[src/rtl/hcsr04_ranger_if.sv]
// Scheduler/sensor-side signal bundle of the HC-SR04 ranger.
interface hcsr04_ranger_if;
    logic       start;
    logic       echo;
    logic       trig;
    logic       done;
    logic       busy;
    logic [8:0] dist_cm;
    logic       dist_valid;
    logic       timeout;

    modport master (
        output start, echo,
        input  trig, done, busy, dist_cm, dist_valid, timeout
    );

    modport slave (
        input  start, echo,
        output trig, done, busy, dist_cm, dist_valid, timeout
    );
endinterface

[src/rtl/hcsr04_ranger.sv]
// HC-SR04 ultrasonic ranger: trigger pulse, echo timing, distance in cm with timeout.
// Optional echo deglitch filter enabled by defining HCSR04_ECHO_DEGLITCH_EN.
module hcsr04_ranger #(
    parameter int unsigned CLK_HZ     = 32'd50_000_000,
    parameter int unsigned TRIG_US    = 32'd10,
    parameter int unsigned TIMEOUT_US = 32'd30000,
    parameter int unsigned US_PER_CM  = 32'd58
) (
    input  logic           clk,
    input  logic           rst,
    hcsr04_ranger_if.slave bus
);
    localparam longint unsigned TRIG_CLKS_L = (64'(TRIG_US) * 64'(CLK_HZ)) / 64'd1_000_000;
    localparam longint unsigned CM_CLKS_L   = (64'(US_PER_CM) * 64'(CLK_HZ)) / 64'd1_000_000;
    localparam longint unsigned TMO_CLKS_L  = (64'(TIMEOUT_US) * 64'(CLK_HZ)) / 64'd1_000_000;
    localparam int unsigned TRIG_CLKS = 32'(TRIG_CLKS_L);
    localparam int unsigned CM_CLKS   = 32'(CM_CLKS_L);
    localparam int unsigned TMO_CLKS  = 32'(TMO_CLKS_L);
    localparam int TRIG_W = $clog2(TRIG_CLKS + 32'd1);
    localparam int CM_W   = $clog2(CM_CLKS + 32'd1);
    localparam int TMO_W  = $clog2(TMO_CLKS + 32'd1);

    typedef enum logic [2:0] {
        S_IDLE      = 3'd0,
        S_TRIG      = 3'd1,
        S_WAIT_RISE = 3'd2,
        S_MEASURE   = 3'd3,
        S_DONE      = 3'd4
    } state_t;

    state_t            state_q;
    logic              echo_s1_q, echo_s2_q, echo_prev_q;
    logic              echo_f_s, echo_rise_s, echo_fall_s;
    logic [TRIG_W-1:0] trig_cnt_q;
    logic [TMO_W-1:0]  tmo_cnt_q;
    logic [CM_W-1:0]   pre_q, pre_d;
    logic [8:0]        dist_q, dist_d;
    logic              trig_q, done_q, busy_q, dist_valid_q, timeout_q;
    logic [8:0]        dist_cm_q;

    // Two-flop synchronizer for the asynchronous echo input
    always_ff @(posedge clk) begin
        if (rst) begin
            echo_s1_q <= 1'b0;
            echo_s2_q <= 1'b0;
        end else begin
            echo_s1_q <= bus.echo;
            echo_s2_q <= echo_s1_q;
        end
    end

`ifdef HCSR04_ECHO_DEGLITCH_EN
    logic       echo_f_q;
    logic [2:0] dg_cnt_q;

    // Level must persist 8 consecutive clks before echo_f follows it
    always_ff @(posedge clk) begin
        if (rst) begin
            echo_f_q <= 1'b0;
            dg_cnt_q <= 3'd0;
        end else if (echo_s2_q != echo_f_q) begin
            if (dg_cnt_q == 3'd7) begin
                echo_f_q <= echo_s2_q;
                dg_cnt_q <= 3'd0;
            end else begin
                dg_cnt_q <= dg_cnt_q + 3'd1;
            end
        end else begin
            dg_cnt_q <= 3'd0;
        end
    end

    assign echo_f_s = echo_f_q;
`else
    assign echo_f_s = echo_s2_q;
`endif

    assign echo_rise_s = echo_f_s & ~echo_prev_q;
    assign echo_fall_s = ~echo_f_s & echo_prev_q;

    // Distance prescaler: one cm per CM_CLKS high clks, saturating at 511
    always_comb begin
        pre_d  = pre_q + CM_W'(1);
        dist_d = dist_q;
        if (pre_q == CM_W'(CM_CLKS - 32'd1)) begin
            pre_d = {CM_W{1'b0}};
            if (dist_q != 9'd511) begin
                dist_d = dist_q + 9'd1;
            end else begin
                dist_d = dist_q;
            end
        end else begin
            dist_d = dist_q;
        end
    end

    // Measurement FSM with registered outputs
    always_ff @(posedge clk) begin
        if (rst) begin
            state_q      <= S_IDLE;
            echo_prev_q  <= 1'b0;
            trig_cnt_q   <= {TRIG_W{1'b0}};
            tmo_cnt_q    <= {TMO_W{1'b0}};
            pre_q        <= {CM_W{1'b0}};
            dist_q       <= 9'd0;
            trig_q       <= 1'b0;
            done_q       <= 1'b0;
            busy_q       <= 1'b0;
            dist_cm_q    <= 9'd0;
            dist_valid_q <= 1'b0;
            timeout_q    <= 1'b0;
        end else begin
            echo_prev_q <= echo_f_s;
            done_q      <= 1'b0;
            case (state_q)
                S_IDLE: begin
                    busy_q <= 1'b0;
                    if (bus.start) begin
                        state_q    <= S_TRIG;
                        trig_q     <= 1'b1;
                        busy_q     <= 1'b1;
                        trig_cnt_q <= {TRIG_W{1'b0}};
                    end
                end
                S_TRIG: begin
                    if (trig_cnt_q == TRIG_W'(TRIG_CLKS - 32'd1)) begin
                        state_q   <= S_WAIT_RISE;
                        trig_q    <= 1'b0;
                        tmo_cnt_q <= {TMO_W{1'b0}};
                        pre_q     <= {CM_W{1'b0}};
                        dist_q    <= 9'd0;
                    end else begin
                        trig_cnt_q <= trig_cnt_q + TRIG_W'(1);
                    end
                end
                // A rise on the expiry clk cannot complete, so expiry wins here
                S_WAIT_RISE: begin
                    if (tmo_cnt_q == TMO_W'(TMO_CLKS - 32'd1)) begin
                        state_q      <= S_DONE;
                        done_q       <= 1'b1;
                        dist_valid_q <= 1'b0;
                        timeout_q    <= 1'b1;
                    end else if (echo_rise_s) begin
                        state_q   <= S_MEASURE;
                        tmo_cnt_q <= tmo_cnt_q + TMO_W'(1);
                        pre_q     <= pre_d;
                        dist_q    <= dist_d;
                    end else begin
                        tmo_cnt_q <= tmo_cnt_q + TMO_W'(1);
                    end
                end
                S_MEASURE: begin
                    if (echo_fall_s) begin
                        state_q      <= S_DONE;
                        done_q       <= 1'b1;
                        dist_cm_q    <= dist_q;
                        dist_valid_q <= 1'b1;
                        timeout_q    <= 1'b0;
                    end else if (tmo_cnt_q == TMO_W'(TMO_CLKS - 32'd1)) begin
                        state_q      <= S_DONE;
                        done_q       <= 1'b1;
                        dist_valid_q <= 1'b0;
                        timeout_q    <= 1'b1;
                    end else begin
                        tmo_cnt_q <= tmo_cnt_q + TMO_W'(1);
                        pre_q     <= pre_d;
                        dist_q    <= dist_d;
                    end
                end
                S_DONE: begin
                    state_q <= S_IDLE;
                    busy_q  <= 1'b0;
                end
                default: begin
                    state_q <= S_IDLE;
                    trig_q  <= 1'b0;
                    busy_q  <= 1'b0;
                end
            endcase
        end
    end

    assign bus.trig       = trig_q;
    assign bus.done       = done_q;
    assign bus.busy       = busy_q;
    assign bus.dist_cm    = dist_cm_q;
    assign bus.dist_valid = dist_valid_q;
    assign bus.timeout    = timeout_q;
endmodule

[src/flat_wrapper.sv]
// flat-port wrapper written by rule: the top's interface ports become plain ports
module hcsr04_ranger_flat 
#(
    parameter int unsigned CLK_HZ     = 32'd50_000_000,
    parameter int unsigned TRIG_US    = 32'd10,
    parameter int unsigned TIMEOUT_US = 32'd30000,
    parameter int unsigned US_PER_CM  = 32'd58
)
  (clk, rst, bus_start, bus_echo, bus_trig, bus_done, bus_busy, bus_dist_cm, bus_dist_valid, bus_timeout);
  hcsr04_ranger_if bus_i ();
  input  logic clk;
  input  logic rst;
  input wire logic [$bits(bus_i.start)-1:0] bus_start;
  input wire logic [$bits(bus_i.echo)-1:0] bus_echo;
  output wire logic [$bits(bus_i.trig)-1:0] bus_trig;
  output wire logic [$bits(bus_i.done)-1:0] bus_done;
  output wire logic [$bits(bus_i.busy)-1:0] bus_busy;
  output wire logic [$bits(bus_i.dist_cm)-1:0] bus_dist_cm;
  output wire logic [$bits(bus_i.dist_valid)-1:0] bus_dist_valid;
  output wire logic [$bits(bus_i.timeout)-1:0] bus_timeout;
  assign bus_i.start = bus_start;
  assign bus_i.echo = bus_echo;
  assign bus_trig = bus_i.trig;
  assign bus_done = bus_i.done;
  assign bus_busy = bus_i.busy;
  assign bus_dist_cm = bus_i.dist_cm;
  assign bus_dist_valid = bus_i.dist_valid;
  assign bus_timeout = bus_i.timeout;
  hcsr04_ranger #(.CLK_HZ(CLK_HZ), .TRIG_US(TRIG_US), .TIMEOUT_US(TIMEOUT_US), .US_PER_CM(US_PER_CM)) u_core (.clk(clk), .rst(rst), .bus(bus_i));
endmodule
[config.mk]
export PLATFORM = asap7
export DESIGN_NAME = hcsr04_ranger_flat
export DESIGN_NICKNAME = d
export VERILOG_FILES = /design/src/rtl/hcsr04_ranger_if.sv /design/src/rtl/hcsr04_ranger.sv /design/src/flat_wrapper.sv
export SDC_FILE = /design/constraint.sdc
export NUM_CORES = 1
export LEC_CHECK = 0
export BUFFER_PORTS_ARGS = -buffer_cell BUFx4_ASAP7_75t_R
export CELL_PAD_IN_SITES_DETAIL_PLACEMENT = 1
export CELL_PAD_IN_SITES_GLOBAL_PLACEMENT = 1
export CORE_ASPECT_RATIO = 0.75
export CORE_MARGIN = 1
export CORE_UTILIZATION = 50
export CORNER = BC
export CTS_BUF_LIST = BUFx8_ASAP7_75t_R
export DETAILED_ROUTE_END_ITERATION = 8
export PLACE_DENSITY = 0.92
export RECOVER_POWER = 50
export SYNTH_ARGS = -nofsm -noshare
export SYNTH_HDL_FRONTEND = slang
export SYNTH_SLANG_ARGS = --single-unit
export TNS_END_PERCENT = 20
[constraint.sdc]
# times in ps, capacitances in fF
create_clock -name clk -period 440 [get_ports clk]
set_clock_uncertainty 10 [all_clocks]
set_input_delay 22 -clock clk [delete_from_list [all_inputs] [get_ports clk]]
set_output_delay 22 -clock clk [all_outputs]
set_load 5 [all_outputs]
# Word level (Yosys, flattened, before mapping)

Cells that the tools add are included.

$add $sub $neg: 4
Equal/unequal tests: 17
Multiplexer cells: 43
Bitwise logic cells: 5
Reductions and logical operators: 12

Operators by type and width:

| cell                                                   | number |
|---|---|
| 2-to-1 mux 9 bit                                       | 9 |
| 2-to-1 mux 12 bit                                      | 6 |
| 2-to-1 mux 21 bit                                      | 3 |
| one-hot mux 21 bit (3 select lines)                    | 1 |
| one-hot mux 12 bit (3 select lines)                    | 1 |
| one-hot mux 9 bit (3 select lines)                     | 1 |
| adder 21 x 1 -> 21 bit (second input constant)         | 1 |
| == test 21 bit (second input constant)                 | 1 |
| adder 9 x 1 -> 9 bit (second input constant)           | 2 |
| 2-to-1 mux 3 bit                                       | 6 |
| one-hot mux 9 bit (2 select lines)                     | 1 |
| adder 12 x 1 -> 12 bit (second input constant)         | 1 |
| == test 12 bit (second input constant)                 | 1 |
| one-hot mux 3 bit (4 select lines)                     | 1 |
| inequality test 2 bit (second input constant)          | 5 |
| == test 9 bit (second input constant)                  | 1 |
| 2-to-1 mux 1 bit                                       | 9 |
| inequality test 9 bit (second input constant)          | 1 |
| AND reduction 3 bit                                    | 3 |
| one-hot mux 1 bit (2 select lines)                     | 4 |
| == test 3 x 2 -> 1 bit (second input constant)         | 2 |
| inequality test 3 x 1 -> 1 bit (second input constant) | 2 |
| AND reduction 6 bit                                    | 1 |
| OR reduction 3 bit                                     | 2 |
| 11 further kinds                                       | 16 |

Bits in registers: 71
Bits of input ports: 4
Output and inout port bits: 14
Word-level logic and storage cells: 95

# Longest topological paths before layout

Gate-level depths: netlist of run 1.

Depth after elaboration: 6
Mapped depth: 10
Mapped depth without buffers: 6

# Least setup slack after synthesis of run 1

No wires, ideal clock.

Kind: register to register
From: register u_core.tmo_cnt_q[3]
To: register u_core.tmo_cnt_q[17]
Library setup time: 14.9 ps
Arrival: 253.9 ps
Data required time: 415.1 ps
Path slack: 161.2 ps
Cell stages (with the launch flop): 9
Path buffers: 2
Period minus slack after synthesis: 278.8 ps
Cell sequence: DFFHQNx1 > OR5x1 > BUFx3 > OR5x1 > BUFx3 > OR4x1 > OR4x2 > XOR2x2 > AND2x4

Longest elaborated chain between the ends: 4
Elaborated cells between the ends (all ways): 5
Those cells by class: 1 x add/sub; 1 x eq/ne; 3 x mux

RTL lines:

| what                                                            | RTL line             | text |
|---|---|---|
| from (decl)                                                     | hcsr04_ranger.sv:35  | `logic [TMO_W-1:0] tmo_cnt_q;` |
| from (signal assigned)                                          | hcsr04_ranger.sv:103 | `tmo_cnt_q <= {TMO_W{1'b0}};` |
| from (signal assigned)                                          | hcsr04_ranger.sv:129 | `tmo_cnt_q <= {TMO_W{1'b0}};` |
| from (signal assigned)                                          | hcsr04_ranger.sv:145 | `tmo_cnt_q <= tmo_cnt_q + TMO_W'(1);` |
| adder 21 x 1 -> 21 bit / == test 21 bit (equally long branches) | n/a                  |  |
| 2-to-1 mux 21 bit (*)                                           | hcsr04_ranger.sv:138 | `if (tmo_cnt_q == TMO_W'(TMO_CLKS - 32'd1)) begin` |
| 2-to-1 mux 21 bit                                               | hcsr04_ranger.sv:153 | `if (echo_fall_s) begin` |
| one-hot mux 21 bit (3 select lines) (*)                         | hcsr04_ranger.sv:115 | `case (state_q)` |

Mark *: on every way between the ends. The rest lies on a longest branch, timed or not. The select of a mux whose other input is x is not followed.
A chain may end at the register's enable or synchronous reset.

# Worst setup path in the final report of run 1

From: register u_core.state_q[1]
To: register u_core.pre_q[10]

Longest elaborated chain between the ends: 3
Elaborated cells between the ends (all ways): 11
Those cells by class: 8 x eq/ne; 1 x mux; 2 x reduce/logical

RTL lines:

| what                                                                    | RTL line             | text |
|---|---|---|
| from (decl)                                                             | hcsr04_ranger.sv:31  | `state_t state_q;` |
| from (signal assigned)                                                  | hcsr04_ranger.sv:100 | `state_q <= S_IDLE;` |
| from (signal assigned)                                                  | hcsr04_ranger.sv:119 | `state_q <= S_TRIG;` |
| from (signal assigned)                                                  | hcsr04_ranger.sv:127 | `state_q <= S_WAIT_RISE;` |
| == test 3 x 2 -> 1 bit / == test 3 x 1 -> 1 bit (equally long branches) | hcsr04_ranger.sv:115 |  |
| inequality test 2 bit (no source line) (tied with other cells)          | n/a                  |  |
| AND reduction 6 bit (no source line)                                    | n/a                  |  |
| to (signal assigned)                                                    | hcsr04_ranger.sv:104 | `pre_q <= {CM_W{1'b0}};` |
| to (signal assigned)                                                    | hcsr04_ranger.sv:130 | `pre_q <= {CM_W{1'b0}};` |
| to (signal assigned)                                                    | hcsr04_ranger.sv:146 | `pre_q <= pre_d;` |
| to (decl)                                                               | hcsr04_ranger.sv:36  | `logic [CM_W-1:0] pre_q, pre_d;` |

Several ways; a longest one is shown, not always the timed one.

==> flow_metrics.env, run 1 <==
export IMPL_cts_tree="built"
export IMPL_grt_total_usage=0.0921
export IMPL_critPathCapture="u_core.pre_q[10]"
export IMPL_dr_total_vias=4087
export IMPL_postRouteAntennaNets=0
export IMPL_grt_max_degree=28
export IMPL_synth_ff_type="DFFHQNx1"
export IMPL_hold_viol=0
export IMPL_crit_cells=6
export IMPL_dp_hpwl_um=817
export IMPL_htreeDepth=3
export IMPL_routabilityCongestion=0.571
export IMPL_post_route_period_util=0.736
export IMPL_p_switching_w=0.000194
export IMPL_synthesis_nets=449
export IMPL_internal_power_w=0.000435
export IMPL_ys_types=36
export IMPL_clk_latency_ps=41
export IMPL_crit_arrival_ps=347
export IMPL_synth_top_cell_area_share=0.371
export IMPL_slowest_delay_ps=70
export IMPL_p_sw_frac=0.309
export IMPL_wl_per_cell_um=2.19
export IMPL_netlist_top_cells_area="DFFHQNx1 (37%), INVx1 (4.5%), NAND2x1 (4.1%)"
export IMPL_cap_viol_max_count=0
export IMPL_avgViaCountPerCell=7.83
export IMPL_placed_cells=503
export IMPL_m4WireLength_um=88
export IMPL_status="completed"
export IMPL_layout_cells_non_filler=522
export IMPL_cts_resized=0
export IMPL_n_antenna_cell=0
export IMPL_relSlewSlack=0.475
export IMPL_io_pins=18
export IMPL_cts_buffers=9
export IMPL_syn_area_per_cell_um2=0.125
export IMPL_critPathRequiredTime_ps=464
export IMPL_fin_tns_setup_ps=0
export IMPL_period_minus_slack_ps=324
export IMPL_crit_type="flop to flop"
export IMPL_worstReg2RegStart="u_core.state_q[1]"
export IMPL_drive_above_1_share=0.248
export IMPL_die_x_um=14.2
export IMPL_r2r_slack_ps=116
export IMPL_use_m3=0.184
export IMPL_setup_viol=0
export IMPL_firstDrtPassIters=3
export IMPL_areaGrowthSynthToFinish_pct=7.24
export IMPL_rsz0062_at_grt="no"
export IMPL_grt_util_m2=0.213
export IMPL_portBuffers=17
export IMPL_path_buf_inv=1
export IMPL_cp_top_family="simple AND/OR/NAND/NOR gates"
export IMPL_routed_wl_um=1140
export IMPL_vdd_drop_max_v=0.00317
export IMPL_worst_slew_pin_slew_ps=168
export IMPL_synth_seq_cells=71
export IMPL_grt_first_pass_wirelength_um=1860
export IMPL_fmax_ghz=3.09
export IMPL_busiest_layer="M2"
export IMPL_crit_path_end_kind="flop"
export IMPL_drc_errors=0
export IMPL_clock_sinks=71
export IMPL_ctsHoldBuffers=3
export IMPL_root_buffer="BUFx8"
export IMPL_power_leakage_nw=37.4
export IMPL_yosys_warnings=1
export IMPL_n_fill_cell=739
export IMPL_clkSlewWorstSetupHoldPaths_ps=13
export IMPL_num_rows=33
export IMPL_design_area_um2=59.8
export IMPL_cp_start_kind="flop"
export IMPL_drt_m2_wl_um=465
export IMPL_powerDensity_nw_per_um2=10500
export IMPL_wl_m3_um=566
export IMPL_regArea_um2=20.7
export IMPL_pwr_share_clk=0.340
export IMPL_ff2ff_path_depth=6
export IMPL_async_flop_share=0
export IMPL_p_comb_frac=0.222
export IMPL_fp_dieH_um=11.1
export IMPL_nNetsFinal=455
export IMPL_r2r_end="u_core.pre_q[10]"
export IMPL_pwr_share_seq=0.438
export IMPL_cts_setup_buffers=0
export IMPL_synth_area_leader_cell="DFFHQNx1"
export IMPL_startpoint="u_core.state_q[1]"
export IMPL_hp_class="input pin to flop"
export IMPL_clockBufferDepth=2
export IMPL_critPathSlowestCell="AND3x1"
export IMPL_cp_cell_sequence="INVx1 -> NAND2x1 -> OR4x1 -> AND3x1 -> AND5x1 -> OA21x2"
export IMPL_place_area_um2=57.5
export IMPL_use_m4=0.0271
export IMPL_core_area_um2=108
export IMPL_cp_max_fo=19
export IMPL_ys_seq_area_frac=0.371
export IMPL_drt_iter0_drc=140
export IMPL_first_global_vias=3833
export IMPL_design_die_area_um2=158
export IMPL_grt_overflow_total=0
export IMPL_synthCells=445
export IMPL_slew_violations=0
export IMPL_start_util=0.515
export IMPL_multi_input_area_um2=30.4
export IMPL_synth_cell_area_um2=55.8
tightest hold or removal path, delay by kind of cell:
kind                   cells  cell delay (ps)
buffers and inverters      3               40
AND/OR/NAND/NOR            1               13
state kept, by name, indices dropped and copies added, names as in the netlist:
| signal | count |
|---|---|
| u_core.echo_f_s | 1 |
| u_core.bus.busy | 1 |
| u_core.trig_cnt_q | 9 |
| u_core.bus.done | 1 |
| u_core.bus.trig | 1 |
| u_core.state_q | 3 |
| u_core.tmo_cnt_q | 21 |
| u_core.bus.dist_valid | 1 |
| u_core.bus.timeout | 1 |
| u_core.echo_s1_q | 1 |
| u_core.dist_q | 9 |
| u_core.pre_q | 12 |
| u_core.echo_prev_q | 1 |
| u_core.bus.dist_cm | 9 |
stage by stage:
step	util	total power [W]	worst slack (ps)	hold WS, ps
after floorplan	-	0.000408	161	14.2
after global placement	0.531	0.000419	125	23.1
after detailed placement	0.531	0.000422	116	23.2
after CTS	0.554	0.000631	119	10.7
after global routing	0.553	0.000645	111	10.5
final	0.553	0.000630	116	11.3
kinds of logic (layout without fill, tap and decap cells):
logic type	count (synthesis)	in the layout	share of synthesized area
flops	71	71	0.371
simple gates	189	189	0.329
buf+inv	83	94	0.0813
compound gates	94	94	0.195
xor+xnor	8	8	0.0233
cell usage in the layout (no fill, tap or decap), types with 3 or more instances in the layout:
master | synthesis | layout
BUFx8 | 0 | 11
DFFHQNx1 | 71 | 71
XNOR2x2 | 4 | 4
OAI21x1 | 13 | 13
OR4x1 | 17 | 17
BUFx2 | 20 | 4
OR3x1 | 21 | 21
AND5x1 | 10 | 11
AOI211x1 | 6 | 6
XOR2x2 | 3 | 3
NOR2x1 | 25 | 25
OR5x1 | 13 | 13
NAND2x1 | 26 | 26
OA21x2 | 15 | 15
AND4x1 | 12 | 12
OA211x2 | 16 | 16
INVx4 | 0 | 3
OR2x2 | 10 | 10
AOI21x1 | 10 | 10
AO21x1 | 21 | 21
OAI22x1 | 5 | 5
BUFx4 | 0 | 17
AND2x2 | 19 | 19
AO32x1 | 5 | 5
INVx1 | 57 | 57
AND3x1 | 25 | 25
power by group through the flow:
stage / clock [W] / sequential (W) / combinational [W]
floorplan: 0 / 0.000275 / 0.000133
global placement: 0 / 0.000283 / 0.000136
detailed placement: 0 / 0.000284 / 0.000139
CTS: 0.000215 / 0.000276 / 0.000140
global route: 0.000223 / 0.000277 / 0.000145
finish: 0.000214 / 0.000276 / 0.000140
Yosys cell counts, types with 2 or more instances:
cell and instances:
AND2x2 19, AND2x4 2, AND3x1 25, AND4x1 12
AND5x1 10, AO21x1 21, AO32x1 5, AOI211x1 6
AOI21x1 10, BUFx2 20, BUFx3 5, DFFHQNx1 71
INVx1 57, NAND2x1 26, NAND3x1 2, NOR2x1 25
NOR3x1 2, OA211x2 16, OA21x2 15, OAI21x1 13
OAI22x1 5, OR2x2 10, OR3x1 21, OR4x1 17
OR4x2 2, OR5x1 13, XNOR2x2 4, XOR2x2 3
how the worst min path moves through the flow:
| stage | start | endpoint | slack, ps | cells past startpoint |
|---|---|---|---|---|
| floorplan | bus_echo | u_core.echo_s1_q | 14 | 1 |
| global placement | u_core.echo_s1_q | u_core.echo_f_s | 23 | 1 |
| detailed placement | u_core.echo_s1_q | u_core.echo_f_s | 23 | 1 |
| CTS | rst | u_core.bus.trig | 11 | 3 |
| global route | bus_echo | u_core.echo_s1_q | 10 | 4 |
| finish | bus_echo | u_core.echo_s1_q | 11 | 4 |
per-layer routing:
layer,vias to the layer above,part of all wire
M1,1587,-
M2,2288,0.41
M3,193,0.50
M4,19,0.077
M5,0,0.019
M6,0,0
M7,-,0
cell type report:
| type | instances | share of cell area |
|---|---|---|
| multi-input combinational | 291 | 0.508 |
| sequential | 71 | 0.346 |
| inverter | 57 | 0.0417 |
| timing repair buffer | 21 | 0.0339 |
| clock buffer | 11 | 0.0322 |
| tap | 66 | 0.0322 |
| clock inverter | 5 | 0.00634 |
Power figures use the tool's default switching activity.
==> inputs of run 2 (changes only) <==
==> constraint.sdc (replaced) <==
# times in ps, capacitances in fF
create_clock -name clk -period 340 [get_ports clk]
set_clock_uncertainty 10 [all_clocks]
set_input_delay 17 -clock clk [delete_from_list [all_inputs] [get_ports clk]]
set_output_delay 17 -clock clk [all_outputs]
set_load 5 [all_outputs]
==> run 2 against run 1 <==
  * Sequential cell count stayed put
  * Maximum frequency up 11%
  * Routed wire length increased by 0.26%
  * Largest cell class unchanged
  * Critical endpoint is now u_core.tmo_cnt_q[1]
  * Sequential power increased by 29%
  * Highest routed layer unchanged
==> flow_metrics.env, run 2 (same netlist as run 1, synthesis figures left out) <==
export IMPL_critPathRequiredTime_ps=361
export IMPL_min_to="u_core.echo_s1_q"
export IMPL_crit_arrival_ps=314
export IMPL_hold_viol=0
export IMPL_largestRegisters="u_core.tmo_cnt_q (21), u_core.pre_q (12)"
export IMPL_avgViaCountPerCell=7.75
export IMPL_finish_utilization=0.555
export IMPL_clockBufferDepth=2
export IMPL_design_area_um2=60.1
export IMPL_layout_cells_non_filler=525
export IMPL_rsz0062_at_grt="no"
export IMPL_drive_above_1_share=0.255
export IMPL_relSlewSlack=0.637
export IMPL_core_area_um2=108
export IMPL_cp_start_kind="flop"
export IMPL_postRouteAntennaNets=0
export IMPL_power_leakage_nw=37.6
export IMPL_routabilityCongestion=0.555
export IMPL_worstReg2RegStart="u_core.trig_cnt_q[5]"
export IMPL_drt_iter0_drc=86
export IMPL_first_global_vias=3929
export IMPL_routed_wl_um=1150
export IMPL_hp_class="input pin to flop"
export IMPL_placed_cells=506
export IMPL_root_buffer="BUFx8"
export IMPL_areaGrowthSynthToFinish_pct=7.73
export IMPL_grt_total_usage=0.0925
export IMPL_clock_sinks=71
export IMPL_cp_max_fo=13
export IMPL_n_antenna_cell=0
export IMPL_grt_max_degree=27
export IMPL_clkSlewWorstSetupHoldPaths_ps=13
export IMPL_slew_violations=0
export IMPL_num_rows=33
export IMPL_worst_slew_pin_slew_ps=116
export IMPL_r2r_end="u_core.tmo_cnt_q[1]"
export IMPL_io_pins=18
export IMPL_die_x_um=14.2
export IMPL_setup_viol=0
export IMPL_cts_resized=0
export IMPL_grt_first_pass_wirelength_um=1880
export IMPL_ff2ff_path_depth=6
export IMPL_clk_latency_ps=41
export IMPL_status="completed"
export IMPL_ctsHoldBuffers=3
export IMPL_nNetsFinal=458
export IMPL_portBuffers=17
export IMPL_dp_hpwl_um=817
export IMPL_firstDrtPassIters=4
export IMPL_multi_input_area_um2=30.6
export IMPL_cts_tree="built"
export IMPL_fin_tns_setup_ps=0
export IMPL_hold_start="bus_echo"
export IMPL_final_cell_mix="DFFHQNx1 (71), INVx1 (57), NAND2x1 (26)"
export IMPL_cts_setup_buffers=0
export IMPL_start_util=0.515
export IMPL_dr_total_vias=4069
export IMPL_crit_path_end_kind="flop"
export IMPL_cap_viol_max_count=0
export IMPL_mostFrequentLayoutCell="DFFHQNx1"
export IMPL_fp_dieH_um=11.1
export IMPL_top_register="u_core.tmo_cnt_q"
export IMPL_period_minus_slack_ps=293
export IMPL_drc_errors=0
export IMPL_whs_path_depth=4
export IMPL_post_route_period_util=0.862
export IMPL_powerDensity_nw_per_um2=13400
export IMPL_grt_overflow_total=0
export IMPL_r2r_slack_ps=47
export IMPL_n_fill_cell=764
export IMPL_htreeDepth=3
export IMPL_crit_type="flop to flop"
export IMPL_largest_reg_flops=21
export IMPL_vdd_drop_max_v=0.00403
export IMPL_cts_buffers=9
export IMPL_wl_per_cell_um=2.18
export IMPL_regArea_um2=20.7
export IMPL_place_area_um2=57.8
export IMPL_p_total_w=0.000803
export IMPL_design_die_area_um2=158
export IMPL_fmax_ghz=3.41
[run 2: cell types whose count changed in the layout (fill, tap and decap cells not counted), sizes merged]
cell and change:
BUF +2, INV +1
[run 2: worst max-delay path by stage]
stage                         start              endpoint
5_1_grt        u_core.trig_cnt_q[5]  u_core.tmo_cnt_q[18]
3_3_place_gp    u_core.tmo_cnt_q[3]  u_core.tmo_cnt_q[17]
3_5_place_dp    u_core.tmo_cnt_q[3]  u_core.tmo_cnt_q[17]
2_1_floorplan   u_core.tmo_cnt_q[3]  u_core.tmo_cnt_q[17]
6_report       u_core.trig_cnt_q[5]   u_core.tmo_cnt_q[1]
4_1_cts        u_core.trig_cnt_q[5]  u_core.tmo_cnt_q[18]
[run 2: critical path, cell delays in order, from the launching register on]
cell,delay (ps)
DFFHQNx1,46
OR4x1,33
OR5x1,53
OA21x2,31
OR3x1,53
OR5x1,43
OAI21x1,7
[run 2: layout make-up]
class,count,share of cell area
Multi-Input combinational cell,291,0.508
Tap cell,66,0.0320
Timing Repair Buffer,24,0.0376
Clock buffer,10,0.0291
Inverter,57,0.0415
Clock inverter,6,0.00703
Sequential cell,71,0.344
[run 2: power by group]
group	internal [W]	switching, W
clock	0.000141	0.000124
sequential	0.000336	0.0000207
combinational	0.0000753	0.000107
[run 2: stage by stage]
step	hold WS, ps	worst slack (ps)
finish	6.71	47.1
global placement	23.5	53.9
CTS	5.67	48.9
floorplan	9.15	61.2
detailed placement	23.8	49.7
global route	6.26	41.2
[run 2: routing by layer]
layer | global-route usage | wire [µm] | up-vias | part of all wire
M1 | - | - | 1593 | -
M4 | 0.0258 | 88 | 23 | 0.077
M5 | 0.0179 | 15 | 0 | 0.013
M2 | 0.210 | 457 | 2249 | 0.40
M3 | 0.194 | 584 | 204 | 0.51
M6 | 0 | 0 | 0 | 0
M7 | 0 | 0 | - | 0
==> inputs of run 3 (changes only) <==
--- a/config.mk
+++ b/config.mk
@@ -6,15 +6,13 @@
 export NUM_CORES = 1
 export LEC_CHECK = 0
 export BUFFER_PORTS_ARGS = -buffer_cell BUFx4_ASAP7_75t_R
-export CELL_PAD_IN_SITES_DETAIL_PLACEMENT = 1
-export CELL_PAD_IN_SITES_GLOBAL_PLACEMENT = 1
 export CORE_ASPECT_RATIO = 0.75
 export CORE_MARGIN = 1
 export CORE_UTILIZATION = 50
 export CORNER = BC
 export CTS_BUF_LIST = BUFx8_ASAP7_75t_R
 export DETAILED_ROUTE_END_ITERATION = 8
-export PLACE_DENSITY = 0.92
+export PLACE_DENSITY = 0.78
 export RECOVER_POWER = 50
 export SYNTH_ARGS = -nofsm -noshare
 export SYNTH_HDL_FRONTEND = slang
==> run 3 against run 2 <==
  * Combinational power grew 4%
  * Maximum frequency down 2.0%
  * Clock-buffer cell count rose by 3
  * Setup slack got worse by 5.9 ps
  * Worst hold slack lost 1.7 ps
  * Routed wire length shrank 12%
  * Cell area barely moved
  * Final cell count shrank 0.38%
==> flow_metrics.env, run 3 (same netlist as run 1, synthesis figures left out) <==
export IMPL_mostFrequentLayoutCell="DFFHQNx1"
export IMPL_dp_hpwl_um=720
export IMPL_die_x_um=14.2
export IMPL_drc_errors=0
export IMPL_design_die_area_um2=158
export IMPL_grt_overflow_total=0
export IMPL_cts_tree="built"
export IMPL_cts_resized=0
export IMPL_relSlewSlack=0.504
export IMPL_routed_wl_um=1010
export IMPL_postRouteAntennaNets=0
export IMPL_core_area_um2=108
export IMPL_hold_viol=0
export IMPL_regArea_um2=20.7
export IMPL_cp_start_kind="flop"
export IMPL_path_buf_inv=1
export IMPL_largestRegisters="u_core.tmo_cnt_q (21), u_core.pre_q (12)"
export IMPL_grt_max_degree=28
export IMPL_place_area_um2=57.8
export IMPL_start_util=0.515
export IMPL_multi_input_area_um2=30.4
export IMPL_crit_path_end_kind="flop"
export IMPL_slew_violations=0
export IMPL_startpoint="u_core.state_q[1]"
export IMPL_p_sw_frac=0.285
export IMPL_design_area_um2=60.1
export IMPL_portBuffers=17
export IMPL_rsz0062_at_grt="no"
export IMPL_r2r_end="u_core.tmo_cnt_q[18]"
export IMPL_clock_sinks=71
export IMPL_post_route_period_util=0.879
export IMPL_cts_buffers=9
export IMPL_clockBufferDepth=2
export IMPL_p_switching_w=0.000233
export IMPL_crit_arrival_ps=318
export IMPL_clkSlewWorstSetupHoldPaths_ps=11
export IMPL_root_buffer="BUFx8"
export IMPL_hold_start="bus_start"
export IMPL_period_minus_slack_ps=299
export IMPL_num_rows=33
export IMPL_cap_viol_max_count=0
export IMPL_worstReg2RegStart="u_core.state_q[1]"
export IMPL_cp_cell_sequence="INVx1 -> AND5x1 -> OR3x1 -> OR5x1 -> AOI21x1"
export IMPL_io_pins=18
export IMPL_crit_type="flop to flop"
export IMPL_nNetsFinal=458
export IMPL_critPathSlowestCell="AND5x1"
export IMPL_internal_power_w=0.000586
export IMPL_n_fill_cell=548
export IMPL_areaGrowthSynthToFinish_pct=7.71
export IMPL_pwr_share_seq=0.425
export IMPL_setup_viol=0
export IMPL_avgViaCountPerCell=7.70
export IMPL_first_global_vias=3677
export IMPL_wl_per_cell_um=1.94
export IMPL_ff2ff_path_depth=5
export IMPL_grt_first_pass_wirelength_um=1680
export IMPL_clk_latency_ps=41
export IMPL_cp_max_fo=27
export IMPL_dr_total_vias=4029
export IMPL_fmax_ghz=3.35
export IMPL_cts_setup_buffers=0
export IMPL_fin_tns_setup_ps=0
export IMPL_firstDrtPassIters=3
export IMPL_final_cell_mix="DFFHQNx1 (71), INVx1 (58), NAND2x1 (26)"
export IMPL_drive_above_1_share=0.247
export IMPL_htreeDepth=3
export IMPL_worst_slew_pin_slew_ps=159
export IMPL_ctsHoldBuffers=3
export IMPL_routabilityCongestion=0.609
export IMPL_whs_path_depth=4
export IMPL_drt_iter0_drc=95
export IMPL_grt_total_usage=0.0823
export IMPL_cp_top_family="simple AND/OR/NAND/NOR gates"
export IMPL_critPathRequiredTime_ps=359
export IMPL_r2r_slack_ps=41
export IMPL_fp_dieH_um=11.1
export IMPL_power_leakage_nw=37.7
export IMPL_status="completed"
export IMPL_top_register="u_core.tmo_cnt_q"
export IMPL_p_comb_frac=0.232
export IMPL_hp_class="input pin to flop"
export IMPL_powerDensity_nw_per_um2=13600
export IMPL_n_antenna_cell=0
export IMPL_largest_reg_flops=21
export IMPL_vdd_drop_max_v=0.00394
export IMPL_min_to="u_core.bus.trig"
export IMPL_pwr_share_clk=0.343
export IMPL_slowest_delay_ps=71
==> run 3: cell count changes in the layout (fill, tap and decap cells not counted), sizes merged <==
cell,previous run,this run
BUF,34,37
INV,63,58
==> run 3: per-stage QoR <==
stage                     cells  total power (W)  hold WS, ps  worst slack, ps  utilization
final                       523         0.000819         4.99             41.2        0.555
after detailed placement    506         0.000547         23.1             48.6        0.534
after global placement      506         0.000545         23.1             54.2        0.534
after CTS                   523         0.000822         4.98             48.5        0.557
after floorplan             445         0.000527         9.15             61.2            -
after global routing        523         0.000841         6.42             31.2        0.555
==> run 3: metal layers <==
metal / track usage / up-vias / wire (µm)
M1: - / 1592 / -
M6: 0 / 0 / 0
M3: 0.152 / 236 / 469
M5: 0.0198 / 0 / 16
M4: 0.0276 / 23 / 101
M2: 0.204 / 2178 / 425
M7: 0 / - / 0
==> run 3: final cells by class <==
| cell class | instances | area share |
|---|---|---|
| inverters | 57 | 0.0415 |
| clock inverters | 1 | 0.000728 |
| repair buffers | 24 | 0.0378 |
| flip-flops and latches | 71 | 0.344 |
| clock buffers | 13 | 0.0378 |
| multi-input cells | 291 | 0.506 |
| well taps | 66 | 0.0320 |
==> run 3: worst max-delay path by stage <==
stage                            to  slack (ps)  cells past startpoint
2_1_floorplan  u_core.tmo_cnt_q[17]          61                      8
3_3_place_gp   u_core.tmo_cnt_q[17]          54                      6
3_5_place_dp   u_core.tmo_cnt_q[17]          49                      6
4_1_cts        u_core.tmo_cnt_q[18]          49                      6
5_1_grt        u_core.tmo_cnt_q[18]          31                      5
6_report       u_core.tmo_cnt_q[18]          41                      5
==> run 3: worst reg2reg max path, stage by stage (launching register included) <==
cell      delay [ps]
DFFHQNx1          59
INVx1             23
AND5x1            71
OR3x1             74
OR5x1             42
AOI21x1           10
==> run 3: power by group through the flow <==
stage / Combinational [W] / Sequential, W / Clock (W)
after floorplan: 0.000172 / 0.000355 / 0
after global placement: 0.000187 / 0.000358 / 0
after detailed placement: 0.000189 / 0.000358 / 0
after CTS: 0.000190 / 0.000349 / 0.000284
after global routing: 0.000198 / 0.000349 / 0.000294
final: 0.000190 / 0.000349 / 0.000281
